===== config.mk =====
export PLATFORM = asap7
export DESIGN_NAME = pulse_meas
export DESIGN_NICKNAME = d
export VERILOG_FILES = /design/src/rtl/pulse_meas.sv
export SDC_FILE = /design/constraint.sdc
export NUM_CORES = 1
export LEC_CHECK = 0
export ABC_AREA = 1
export ABC_CLOCK_PERIOD_IN_PS = 240
export BUFFER_PORTS_ARGS = -buffer_cell BUFx3_ASAP7_75t_R
export CAP_MARGIN = 20
export CORE_ASPECT_RATIO = 1.25
export CORE_UTILIZATION = 34
export CORNER = BC
export DETAILED_ROUTE_END_ITERATION = 12
export GPL_TIMING_DRIVEN = 0
export SETUP_SLACK_MARGIN = 15.0
export SYNTH_ARGS = -nofsm -noshare
export SYNTH_HDL_FRONTEND = slang
export SYNTH_SLANG_ARGS = --single-unit

===== constraint.sdc =====
# times in ps, capacitances in fF
create_clock -name clk_i -period 240 [get_ports clk_i]
set_clock_uncertainty 10 [all_clocks]
set_input_delay 72 -clock clk_i [delete_from_list [all_inputs] [get_ports clk_i]]
set_output_delay 72 -clock clk_i [all_outputs]
set_load 1 [all_outputs]

===== src/rtl/pulse_meas.sv =====
// Measures high time and period of a signal from upstream re/fe pulses; one result per period.
// Latency: result valid one cycle after the closing rising edge. Backpressure: one-deep result
// register, newer results dropped (sticky ovr_o) while unaccepted. Optional watchdog: PULSE_MEAS_TIMEOUT_EN.
module pulse_meas #(
    parameter int CNT_WIDTH = 16,
    parameter int TIMEOUT   = 65535
) (
    input  logic                 clk_i,
    input  logic                 rst_i,
    input  logic                 en_i,
    input  logic                 re_i,
    input  logic                 fe_i,
    output logic [CNT_WIDTH-1:0] high_o,
    output logic [CNT_WIDTH-1:0] period_o,
    output logic                 sat_o,
    output logic                 valid_o,
    input  logic                 ready_i,
    output logic                 ovr_o,
    output logic                 busy_o,
    output logic                 timeout_o
);

    typedef enum logic [1:0] {IDLE, ARM, HIGH, LOW} state_t;

    localparam logic [CNT_WIDTH-1:0] CNT_MAX = '1;

    state_t               state, state_nxt;
    logic [CNT_WIDTH-1:0] cnt_p, cnt_h, cnt_p_nxt, cnt_h_nxt;
    logic [CNT_WIDTH-1:0] p_inc, h_inc;
    logic                 p_max, h_max;
    logic                 meas_sat, meas_sat_nxt;
    logic                 close;
    logic                 re_v, fe_v;
    logic                 edge_acc;
    logic                 wd_hit;

    // Coincident edges carry no usable ordering, so both are dropped.
    assign re_v = re_i & ~fe_i;
    assign fe_v = fe_i & ~re_i;

    assign p_max = (cnt_p == CNT_MAX);
    assign h_max = (cnt_h == CNT_MAX);
    assign p_inc = p_max ? cnt_p : cnt_p + 1'b1;
    assign h_inc = h_max ? cnt_h : cnt_h + 1'b1;

    assign edge_acc = re_v | ((state == HIGH) & fe_v);

    always_comb begin
        state_nxt    = state;
        cnt_p_nxt    = cnt_p;
        cnt_h_nxt    = cnt_h;
        meas_sat_nxt = meas_sat;
        close        = 1'b0;
        if (!en_i) begin
            state_nxt    = IDLE;
            cnt_p_nxt    = '0;
            cnt_h_nxt    = '0;
            meas_sat_nxt = 1'b0;
        end else if (wd_hit) begin
            state_nxt    = ARM;
            cnt_p_nxt    = '0;
            cnt_h_nxt    = '0;
            meas_sat_nxt = 1'b0;
        end else begin
            case (state)
                IDLE: state_nxt = ARM;
                ARM: begin
                    if (re_v) begin
                        state_nxt    = HIGH;
                        cnt_p_nxt    = '0;
                        cnt_h_nxt    = '0;
                        meas_sat_nxt = 1'b0;
                    end
                end
                HIGH: begin
                    if (re_v) begin
                        // Missed falling edge: restart the measurement from this edge.
                        cnt_p_nxt    = '0;
                        cnt_h_nxt    = '0;
                        meas_sat_nxt = 1'b0;
                    end else begin
                        cnt_p_nxt    = p_inc;
                        cnt_h_nxt    = h_inc;
                        meas_sat_nxt = meas_sat | p_max | h_max;
                        if (fe_v)
                            state_nxt = LOW;
                    end
                end
                LOW: begin
                    if (re_v) begin
                        close        = 1'b1;
                        state_nxt    = HIGH;
                        cnt_p_nxt    = '0;
                        cnt_h_nxt    = '0;
                        meas_sat_nxt = 1'b0;
                    end else begin
                        cnt_p_nxt    = p_inc;
                        meas_sat_nxt = meas_sat | p_max;
                    end
                end
                default: state_nxt = IDLE;
            endcase
        end
    end

    always_ff @(posedge clk_i) begin
        if (rst_i) begin
            state    <= IDLE;
            cnt_p    <= '0;
            cnt_h    <= '0;
            meas_sat <= 1'b0;
            busy_o   <= 1'b0;
        end else begin
            state    <= state_nxt;
            cnt_p    <= cnt_p_nxt;
            cnt_h    <= cnt_h_nxt;
            meas_sat <= meas_sat_nxt;
            busy_o   <= (state_nxt != IDLE);
        end
    end

    // The closing cycle's own count is folded in here, so period = t1 - t0.
    always_ff @(posedge clk_i) begin
        if (rst_i) begin
            high_o   <= '0;
            period_o <= '0;
            sat_o    <= 1'b0;
            valid_o  <= 1'b0;
            ovr_o    <= 1'b0;
        end else begin
            if (close && (!valid_o || ready_i)) begin
                high_o   <= cnt_h;
                period_o <= p_inc;
                sat_o    <= meas_sat | p_max;
                valid_o  <= 1'b1;
            end else if (valid_o && ready_i) begin
                valid_o <= 1'b0;
            end
            if (close && valid_o && !ready_i)
                ovr_o <= 1'b1;
        end
    end

`ifdef PULSE_MEAS_TIMEOUT_EN
    localparam int WD_W = $clog2(TIMEOUT + 1);

    logic [WD_W-1:0] wd;
    logic            timeout_q;

    assign wd_hit = en_i && ((state == HIGH) || (state == LOW)) && !edge_acc
                    && (wd == WD_W'(TIMEOUT - 1));

    always_ff @(posedge clk_i) begin
        if (rst_i) begin
            wd        <= '0;
            timeout_q <= 1'b0;
        end else begin
            if (en_i && ((state == HIGH) || (state == LOW)) && !edge_acc && !wd_hit)
                wd <= wd + 1'b1;
            else
                wd <= '0;
            if (wd_hit)
                timeout_q <= 1'b1;
        end
    end

    assign timeout_o = timeout_q;
`else
    logic unused_timeout;

    assign unused_timeout = (TIMEOUT != 0) | edge_acc;
    assign wd_hit         = 1'b0;
    assign timeout_o      = 1'b0;
`endif

endmodule


After elaboration in Yosys (flattened, before gate mapping)
Index checks and enable logic that the tools add are counted.
- input port bits: 6
- register bits: 71
- reduce and logical (&&, ||, !) cells: 19
- equal/unequal tests: 8
- mux-type cells: 21
- $add $sub $neg: 2
- bitwise logic cells: 7
- operator list (cell ; number):
    $mux W16 ; 5
    $pmux W16 S2 ; 2
    $add A16 B1 Y16 const B ; 2
    $eq A16 B16 Y1 const B ; 2
    $mux W1 ; 8
    $mux W2 ; 4
    $reduce_bool A2 Y1 ; 4
    $pmux W2 S3 ; 1
    $reduce_or A2 Y1 ; 3
    $eq A2 B2 Y1 const B ; 2
    $logic_and A1 B1 Y1 ; 4
    $reduce_and A2 Y1 ; 2
    $ne A3 B3 Y1 const B ; 1
    $not A1 Y1 ; 3
    $pmux W1 S3 ; 1
    $reduce_and A3 Y1 ; 1
    $reduce_bool A3 Y1 ; 1
    $and A1 B1 Y1 ; 2
    $eq A2 B1 Y1 const B ; 1
    $logic_not A1 Y1 ; 2
    $logic_not A2 Y1 ; 1
    $ne A2 B1 Y1 const B ; 1
    $ne A2 B2 Y1 const B ; 1
    $or A1 B1 Y1 ; 2
    $logic_or A1 B1 Y1 ; 1

Logic depth before layout (Yosys ltp)
Gate-level depths: netlist of run 1.
- depth after elaboration: 7
- gate-level depth with buffers: 9
- gate-level depth less buffers: 9

Least setup slack after synthesis of run 1
Ideal clock, no wire load.
- path type: in2reg
- start: in fe_i
- end: reg period_o[4]
- arrival: 212.6 ps
- setup slack: 2.3 ps
- cell stages on the path: 8
- path buffers: 1
- setup time: 15.1 ps
- path through: INVx1 > AND3x1 > AND3x1 > NAND2x2 > INVx2 > BUFx3 > OA21x2 > OA21x2
- cells in the longest elaborated chain, start to end: 6
- ends and longest elaborated chain (item ; RTL line ; source):
    from (decl) ; 12 ; input logic fe_i,
    $not A1 Y1 ; 38 ; assign re_v = re_i & ~fe_i;
    $and A1 B1 Y1 ; 38 ;
    $mux W1 ; 90 ; if (re_v) begin
    $mux W1 ; 65 ; case (state)
    $mux W1 ; 54 ; if (!en_i) begin
    $logic_and A1 B1 Y1 ; 131 ; if (close && (!valid_o || ready_i)) begin
    to (signal assigned) ; 133 ; period_o <= p_inc;
    to (decl) ; 14 ; output logic [CNT_WIDTH-1:0] period_o,
Every way passes these cells.
A chain may end at the register's enable or synchronous reset.

Final worst setup path of run 1
- start: reg cnt_p[0]
- end: reg cnt_p[9]
- cells in the longest elaborated chain, start to end: 4
- elaborated cells on any way between the ends: 5
- classes of those cells: add/sub (1); eq/ne (1); mux (3)
- ends and longest elaborated chain (item ; RTL line ; source):
    from (decl) ; 28 ; logic [CNT_WIDTH-1:0] cnt_p, cnt_h, cnt_p_nxt, cnt_h_nxt;
    from (signal assigned) ; 115 ; cnt_p <= cnt_p_nxt;
    $add A16 B1 Y16 or $eq A16 B16 Y1 (tied branches) ; 43, 41 ;
    $mux W16 * ; 43 ; assign p_inc = p_max ? cnt_p : cnt_p + 1'b1;
    $mux W16 * ; 76, 90 ;
    $pmux W16 S2 * ; 65 ;
Mark *: on every way between the ends. The rest lies on a longest branch, timed or not.

==> results of run 1 <==
-- final cells by class --
| cell class | count | area [um^2] | area share (%) |
|---|---|---|---|
| tap | 104 | 3.03 | 4.60 |
| multi-input combinational | 280 | 30.2 | 45.8 |
| buffer | 19 | 1.75 | 2.65 |
| timing repair buffer | 50 | 4.37 | 6.64 |
| sequential | 71 | 20.7 | 31.5 |
| tie | 1 | 0.0437 | 0.0664 |
| clock inverter | 1 | 0.0729 | 0.111 |
| inverter | 85 | 3.82 | 5.80 |
| clock buffer | 15 | 1.88 | 2.85 |
-- power by group through the flow --
stage	Clock (mW)	Combinational (mW)	Sequential [mW]
global route	0.379	0.0370	0.446
detailed placement	0	0.0355	0.463
finish	0.359	0.0353	0.446
floorplan	0	0.0278	0.463
global placement	0	0.0355	0.463
CTS	0.364	0.0356	0.446
-- worst paths after layout --
kind         slack, ps      endpoint  cells after the start    startpoint
max                 22      cnt_p[9]                      9      cnt_p[0]
min                 32      state[0]                      3          re_i
max reg2reg         22      cnt_p[9]                      9      cnt_p[0]
min reg2reg         35  period_o[15]                      2  period_o[15]
-- through the flow --
| stage | worst slack, ps | setup TNS [ps] |
|---|---|---|
| after floorplan | 15.9 | 0 |
| after global placement | -15.6 | -260 |
| after detailed placement | -16.2 | -312 |
| after CTS | 17.4 | 0 |
| after global routing | 15.2 | 0 |
| final | 21.9 | 0 |
-- routing by layer --
layer | vias up | track usage [%] | wire (um)
M1 | 1559 | - | -
M2 | 2022 | 12.9 | 438
M3 | 104 | 13.3 | 549
M4 | 35 | 2.15 | 56
M5 | 0 | 2.22 | 35
M6 | 0 | 0 | 0
M7 | - | 0 | 0
-- Yosys cell counts, types with 5 or more instances --
master / instances
AO21x1: 19
NAND3x1: 22
AND3x1: 5
AOI21x1: 39
OAI21x1: 19
DFFHQNx1: 71
BUFx2: 13
OA21x2: 55
INVx1: 80
NAND2x1: 47
NOR2x1: 32
AND2x2: 19
XOR2x2: 6
-- sequential cells by signal, indices dropped and copies added (netlist names), 2 cells and up --
| register | flops |
|---|---|
| cnt_p | 16 |
| state | 2 |
| high_o | 16 |
| period_o | 16 |
| cnt_h | 16 |
-- worst max-delay path, stage by stage (launching register included) --
cell and delay (ps):
DFFHQNx1 45, NOR2x1 20, NAND2x2 19, NOR2x2 19
NAND2x1 20, INVx2 12, NAND2x2 15, XOR2x2 29
NAND2x1 8, AOI21x1 9
-- repair_timing --
item | in CTS | in global routing
setup buffers | 0 | 10
hold buffers | 0 | 0
setup endpoints to repair | 0 | 13
resized for setup | 0 | 2
-- kinds of logic (layout without fill, tap and decap cells) --
| logic type | count (synthesis) | after routing | share of synthesized area, % |
|---|---|---|---|
| AOI/OAI and AO/OA | 133 | 133 | 25.2 |
| xor gates and xnor gates | 6 | 6 | 1.71 |
| other | 1 | 1 | 0.0777 |
| DFF | 71 | 71 | 36.8 |
| and+or+nand+nor | 141 | 141 | 26.4 |
| buffers and inverters | 104 | 170 | 9.79 |
==> qor.yml, run 1 <==
placed_area_um2: 63.0
root_buffer: "BUFx4"
cts_buffers: 9
rsz0062_at_grt: "no"
cp_max_fo: 5
required_ps: 269
timing.hold.ws_ps: 32.3
clock_power_share_pct: 42.7
clkTransAtPathRegs_ps: 17
drv_cap: 0
yosys.area.top_type: "DFFHQNx1"
die_y_um: 16.4
vdd_drop_max_mv: 2.87
seq_area_frac_synth_pct: 36.8
die_width_um: 13.5
drc: 0
gp_congestion: 0.535
pin_count: 43
dpl.cell_count: 600
grt_pass1_wl_mm: 1.73
routedWlPerCell_um: 1.73
powerDensity_nw_per_um2: 12700
grt_pass1_vias: 3588
vias_per_cell: 5.94
utilization_pct: 41.0
power.switching_uw: 186
most-common-layout-cells: "80 x INVx1, 69 x DFFHQNx1, 55 x OA21x2, 54 x BUFx3, 47 x NAND2x1"
synthCells: 456
setup_viol: 0
asyncSetResetFlopFracSynth_pct: 0
clock_path_buffers: 2
grt_overflow_total: 0
area_delta_synth_final_pct: 17.0
max_freq_mhz: 4590
synthTopCellsByArea: "DFFHQNx1 37%, OA21x2 10%, AOI21x1 8.1%"
grt_max_degree: 12
drt-pass1-iter-count: 2
cts_tree: "done"
ys_dominant_reg_cell: "DFFHQNx1"
drt-total-wl_mm: 1.08
drtAntennaViolNets: 0
setup.worst_path.end_class: "register"
nFillCells: 829
fin_cells: 626
cts_sinks: 71
synth.distinct_cells: 28
leakage_nw: 44.5
dp.final_hpwl_um: 796
clock_latency_ps: 48
power_uw: 840
period_share_pct: 90.9
crit_arrival_ps: 247
io_buffers: 40
die_area_um2: 221
status: "finished, final reports clean"
final_area_um2: 65.9
power.share.switching_pct: 22.1
synth_nets: 462
synth_area_per_cell_um2: 0.124
ys.warnings.count: 1
antennaDiodeCount: 0
cp-start-kind: "register"
seq_power_share_pct: 53.1
drv_slew: 0
core_um2: 161
hold_violations: 0
final_common_cell: "INVx1"
initial_core_util_pct: 35.0
syn_area_um2: 56.3
relSlewSlack_pct: 80.8
hold_class: "input pin to register"
layout.nets: 523
drive_gt1_share_pct: 35.1
tightestPinTransition_ps: 61.4
drt_iter0_drc: 32
synth_top_area_share_pct: 36.8
ys_ff_latch: 71
cts.htree.levels: 3
num_rows: 52
crit_type: "register to register"
final.min_clock_period_ps: 218
internal-power_uw: 654
vias: 3720
comb_power_share_pct: 4.2
track_usage_pct: 6.29
Power figures use the tool's default switching activity.
==> inputs of run 2 (changes only) <==
--- a/config.mk
+++ b/config.mk
@@ -6,7 +6,7 @@
 export NUM_CORES = 1
 export LEC_CHECK = 0
 export ABC_AREA = 1
-export ABC_CLOCK_PERIOD_IN_PS = 240
+export ABC_CLOCK_PERIOD_IN_PS = 183
 export BUFFER_PORTS_ARGS = -buffer_cell BUFx3_ASAP7_75t_R
 export CAP_MARGIN = 20
 export CORE_ASPECT_RATIO = 1.25
==> constraint.sdc (replaced) <==
# times in ps, capacitances in fF
create_clock -name clk_i -period 183 [get_ports clk_i]
set_clock_uncertainty 10 [all_clocks]
set_input_delay 54.9 -clock clk_i [delete_from_list [all_inputs] [get_ports clk_i]]
set_output_delay 54.9 -clock clk_i [all_outputs]
set_load 1 [all_outputs]
==> run 2 against run 1 <==
Compared with the run above: the run now ends with negative setup slack unresolved; largest cell class unchanged; total power increased by 44%; critical path depth unchanged; sequential power increased by 31%; critical path type unchanged; core utilization increased by 8.1 points; flip-flop and latch count unchanged; final cell count increased by 13%; die area unchanged; combinational power increased by 67%; clock power increased by 58%; sequential share of layout area decreased by 5.2 points; design area increased by 20%; critical endpoint is now cnt_p[3].
==> qor.yml, run 2 (synthesis gave the netlist of run 1 again) <==
hold_violations: 0  # unchanged
pin_count: 43  # unchanged
max_freq_mhz: 4990  # was 4590 MHz
clock_latency_ps: 49  # was 48 ps
die_y_um: 16.4  # unchanged
die_area_um2: 221  # unchanged
vdd_drop_max_mv: 6.07  # was 2.87 mV
crit_type: "register to register"  # unchanged
period_share_pct: 110  # was 90.9%
nFillCells: 818  # was 829
seq_area_um2: 20.7  # about the same
clkTransAtPathRegs_ps: 18  # was 17 ps
vias: 4108  # was 3,720
status: "complete, but fails checks"  # was finished, final reports clean
violations: "negative setup slack"
power_mw: 1.21  # was 840 uW
relSlewSlack_pct: 83.4  # was 80.8%
track_usage_pct: 7.05  # was 6.29%
cts_tree: "done"  # unchanged
top_layer: "M5"  # unchanged
dp.final_hpwl_um: 810  # was 796 um
grt_max_degree: 13  # was 12
clock_path_buffers: 2  # unchanged
cts_sinks: 71  # unchanged
routed-wl-m3_um: 665  # was 549 um
hold_class: "input pin to register"  # unchanged
setup_viol: 60  # was 0
drv_cap: 0  # unchanged
setup_slack_ps: -17.4  # was 21.9 ps
io_buffers: 40  # unchanged
die_width_um: 13.5  # unchanged
cp_max_fo: 6  # was 5
drc: 0  # unchanged
area_delta_synth_final_pct: 40.2  # was 17.0%
grt_pass1_wl_mm: 1.95  # was 1.73 mm
cts.htree.levels: 3  # unchanged
routedWlPerCell_um: 1.72  # was 1.73 um
utilization_pct: 49.1  # was 41.0%
setup_tns_ps: -512  # was 0 ps
drt_iter0_drc: 50  # was 32
grt_overflow_total: 0  # unchanged
drt-pass1-iter-count: 2  # unchanged
leakage_nw: 63.3  # was 44.5 nW
powerDensity_nw_per_um2: 15300  # was 12,700 nW/um^2
gp_congestion: 0.527  # was 0.535
cp-start-kind: "register"  # unchanged
initial_core_util_pct: 35.0  # unchanged
required_ps: 218  # was 269 ps
cts_buffers: 9  # unchanged
grt_pass1_vias: 4040  # was 3,588
vias_per_cell: 5.82  # was 5.94
setup.worst_path.end_class: "register"  # unchanged
final_common_cell: "BUFx3"  # was INVx1
layout.nets: 603  # was 523
timing.hold.ws_ps: 14.1  # was 32.3 ps
crit_arrival_ps: 235  # was 247 ps
num_rows: 52  # unchanged
multi_input_area_um2: 33.5  # was 30.2 um^2
cts_hold_buf: 0  # unchanged
most-common-layout-cells: "113 x BUFx3, 69 x INVx1, 68 x DFFHQNx1, 55 x OA21x2"  # was 80 x INVx1, 69 x DFFHQNx1, 55 x OA21x2, 54 x BUFx3, 47 x NAND2x1
drive_gt1_share_pct: 50.8  # was 35.1%
drv_slew: 0  # unchanged
route.m4.wl_um: 68  # was 56 um
tightestPinTransition_ps: 53.1  # was 61.4 ps
placed_area_um2: 63.9  # was 63.0 um^2
drtAntennaViolNets: 0  # unchanged
drt-total-wl_mm: 1.21  # was 1.08 mm
core_um2: 161  # unchanged
root_buffer: "BUFx4"  # unchanged
final_area_um2: 79.0  # was 65.9 um^2
antennaDiodeCount: 0  # unchanged
final.min_clock_period_ps: 200  # was 218 ps
rsz0062_at_grt: "yes"  # was no
wirelength_m2_um: 435  # was 438 um
==> run 2: changes by cell type in the layout (fill, tap and decap cells not counted), sizes merged <==
cell,change
BUF,+79
INV,+1
==> run 2: repair_timing <==
item	in CTS	in global routing
cloned	4	2
gates resized for setup	59	13
pin swaps	35	32
setup buffers	57	27
endpoints found under the setup margin	103	103
endpoints found under the hold margin	0	0
==> run 2: routing by layer <==
metal | up-vias | global-route usage [%]
M1 | 1705 | -
M7 | - | 0
M2 | 2244 | 13.8
M4 | 37 | 2.09
M6 | 0 | 0
M5 | 0 | 2.35
M3 | 122 | 15.8
==> run 2: layout make-up <==
class / count / share of cell area (%)
tie cells: 1 / 0.0554
plain buffers: 19 / 3.08
repair buffers: 130 / 16.0
inverters: 85 / 5.24
multi-input cells: 280 / 42.5
flip-flops and latches: 71 / 26.3
clock inverters: 2 / 0.185
clock buffers: 14 / 2.90
well taps: 104 / 3.84
==> run 2: final timing paths <==
check	start	end	slack, ps	depth (start not counted)
max	cnt_p[1]	cnt_p[3]	-17	9
min	re_i	state[0]	14	3
max reg2reg	cnt_p[1]	cnt_p[3]	-17	9
min reg2reg	period_o[10]	period_o[10]	35	2
==> run 2: per-stage QoR <==
| stage | setup slack, ps | std cells |
|---|---|---|
| after global routing | -24.7 | 706 |
| after detailed placement | -52.0 | 600 |
| final | -17.4 | 706 |
| after CTS | -16.5 | 677 |
| after floorplan | -27.9 | 456 |
| after global placement | -52.4 | 600 |
==> run 2: power by group <==
group / switching [mW] / internal (mW) / total, mW
registers: 0.000999 / 0.584 / 0.585
logic: 0.0349 / 0.0239 / 0.0589
clock network: 0.226 / 0.342 / 0.567
total: 0.262 / 0.949 / 1.21
==> run 2: critical path, cell delays in order (launching register included) <==
cell	delay [ps]
DFFHQNx1	46
NOR2x1	19
NAND2x2	14
NOR2x2	15
NAND2x2	14
NOR2x2	18
BUFx3	19
AO21x1	19
NAND2x1	10
AOI21x1	8
==> inputs of run 3 (changes only) <==
--- a/config.mk
+++ b/config.mk
@@ -9,7 +9,6 @@
 export ABC_CLOCK_PERIOD_IN_PS = 183
 export BUFFER_PORTS_ARGS = -buffer_cell BUFx3_ASAP7_75t_R
 export CAP_MARGIN = 20
-export CORE_ASPECT_RATIO = 1.25
 export CORE_UTILIZATION = 34
 export CORNER = BC
 export DETAILED_ROUTE_END_ITERATION = 12
==> run 3 against run 2 <==
Compared with the run above: the flow still finishes with violations (negative setup slack); sequential share of layout area up 0.12 points; total power down 3.3%; combinational power about the same; first-iteration DRC count up 4.0%; register-to-register slack worse by 2 ps; worst setup slack worse by 2.2 ps; hold slack better by 0.70 ps; largest power group unchanged.
==> qor.yml, run 3 (synthesis gave the netlist of run 1 again) <==
status: "complete, but fails checks"  # unchanged
violations: "negative setup slack"  # unchanged
cts_buffers: 9  # unchanged
root_buffer: "BUFx4"  # unchanged
cp_max_fo: 5  # was 6
powerDensity_nw_per_um2: 14900  # was 15,300 nW/um^2
initial_core_util_pct: 34.7  # was 35.0%
gp_congestion: 0.524  # was 0.527
area_delta_synth_final_pct: 39.4  # was 40.2%
dp.final_hpwl_um: 811  # was 810 um
routedWlPerCell_um: 1.80  # was 1.72 um
max_freq_mhz: 4940  # was 4990 MHz
hold_class: "input pin to register"  # unchanged
cts_tree: "done"  # unchanged
drtAntennaViolNets: 0  # unchanged
path_cells: "NOR2x1 > NAND2x2 > NOR2x2 > NAND2x2 > NOR2x2 > INVx4 > BUFx6f > NAND2x2 > OA21x2"  # was NOR2x1 > NAND2x2 > NOR2x2 > NAND2x2 > NOR2x2 > BUFx3 > AO21x1 > NAND2x1 > AOI21x1
drc: 0  # unchanged
grt_overflow_total: 0  # unchanged
grt_pass1_wl_mm: 1.94  # was 1.95 mm
nFillCells: 809  # was 818
holdCritStartpoint: "re_i"  # unchanged
relSlewSlack_pct: 83.1  # was 83.4%
most-common-layout-cells: "101 x BUFx3, 69 x DFFHQNx1, 68 x INVx1, 55 x OA21x2, 39 x AOI21x1"  # was 113 x BUFx3, 69 x INVx1, 68 x DFFHQNx1, 55 x OA21x2
drt_iter0_drc: 52  # was 50
num_rows: 47  # was 52
core_um2: 162  # was 161 um^2
slowest_delay_ps: 46  # about the same
worstSetupStartpoint: "cnt_p[0]"  # was cnt_p[1]
setup.worst_path.end_class: "register"  # unchanged
layout.nets: 596  # was 603
tightestPinTransition_ps: 54.0  # was 53.1 ps
timing.hold.ws_ps: 14.8  # was 14.1 ps
hold_violations: 0  # unchanged
cp_num_buf_inv: 2  # was 1
track_usage_pct: 6.93  # was 7.05%
required_ps: 219  # was 218 ps
cts_sinks: 71  # unchanged
grt_pass1_vias: 4063  # was 4,040
drt-pass1-iter-count: 4  # was 2
crit_arrival_ps: 238  # was 235 ps
vdd_drop_max_mv: 5.17  # was 6.07 mV
crit_family: "simple AND/OR/NAND/NOR gates"  # unchanged
period_share_pct: 111  # was 110%
placed_area_um2: 63.6  # was 63.9 um^2
clkTransAtPathRegs_ps: 18  # about the same
vias_per_cell: 5.95  # was 5.82
drt-total-wl_mm: 1.24  # was 1.21 mm
multi_input_area_um2: 33.0  # was 33.5 um^2
cts.htree.levels: 3  # unchanged
final.min_clock_period_ps: 203  # was 200 ps
die_y_um: 14.9  # was 16.4 um
final_area_um2: 78.5  # was 79.0 um^2
die_area_um2: 221  # about the same
crit_top_cell: "NAND2x2"
drive_gt1_share_pct: 49.9  # was 50.8%
drv_slew: 0  # unchanged
final_common_cell: "BUFx3"  # unchanged
cp-start-kind: "register"  # unchanged
grt_max_degree: 12  # was 13
crit_type: "register to register"  # unchanged
cp_slowest_cell: "DFFHQNx1"  # unchanged
rsz0062_at_grt: "yes"  # unchanged
io_buffers: 40  # unchanged
clock_latency_ps: 48  # was 49 ps
die_width_um: 14.9  # was 13.5 um
leakage_nw: 64.4  # was 63.3 nW
seq_area_um2: 20.7  # about the same
vias: 4102  # was 4,108
drv_cap: 0  # unchanged
setup_slack_ps: -19.6  # was -17.4 ps
rr_startpoint: "cnt_p[0]"  # was cnt_p[1]
pin_count: 43  # unchanged
cts_hold_buf: 0  # unchanged
clock_path_buffers: 2  # unchanged
antennaDiodeCount: 0  # unchanged
setup_viol: 62  # was 60
[run 3: cell count changes in the layout (fill, tap and decap cells not counted), moves of 2 or more]
cell,delta
BUFx12f,+6
BUFx12,-4
BUFx2,+2
NAND3x2,-2
NAND3x1,+2
BUFx3,-12
AND2x4,-2
AND2x2,+2
INVx3,-3
[run 3: worst paths after layout]
path         slack, ps  depth (start not counted)            to
max                -20                          9         sat_o
min reg2reg         36                          2  period_o[13]
min                 15                          3      state[0]
max reg2reg        -20                          9         sat_o
[run 3: worst min-delay path, cell delays in order]
cell	delay [ps]
BUFx3	11
OAI21x1	6
AND3x1	12
[run 3: layout make-up]
class	instances	share of cell area, %
multi-input combinational	280	42.1
timing repair buffer	123	16.1
tie	1	0.0557
clock buffer	16	2.86
sequential	71	26.4
tap	94	3.49
inverter	85	5.42
buffer	19	3.64
[run 3: through the flow]
| step | power [mW] | util [%] | worst slack (ps) | cells | setup TNS [ps] |
|---|---|---|---|---|---|
| finish | 1.17 | 48.4 | -19.6 | 689 | -729 |
| global route | 1.20 | 48.4 | -26.0 | 689 | -1119 |
| CTS | 1.17 | 46.9 | -20.6 | 672 | -680 |
| detailed placement | 0.656 | 39.1 | -52.9 | 590 | -2367 |
| global placement | 0.657 | 39.1 | -51.3 | 590 | -2297 |
| floorplan | 0.645 | - | -27.9 | 456 | -837 |
[run 3: repair_timing]
item / in CTS / in global routing
pin swaps: 42 / 20
setup buffers: 62 / 14
setup endpoints to repair: 104 / 103
resized for setup: 64 / 19
gates cloned: 4 / 3
[run 3: routing by layer]
metal | up-vias | part of all wire (%) | GRT usage (%) | wire length (um)
M1 | 1692 | - | - | -
M3 | 120 | 54 | 15.3 | 668
M4 | 40 | 4.2 | 1.75 | 52
M6 | 0 | 0 | 0 | 0
M2 | 2250 | 38 | 13.5 | 477
M7 | - | 0 | 0 | 0
M5 | 0 | 3.2 | 2.84 | 40
[run 3: report_power, final]
group	internal [mW]	leakage (nW)	total, mW	switching [mW]
Combinational	0.0240	50.7	0.0592	0.0352
Sequential	0.584	11.8	0.585	0.00111
Clock	0.309	1.90	0.527	0.218
Total	0.917	64.4	1.17	0.254
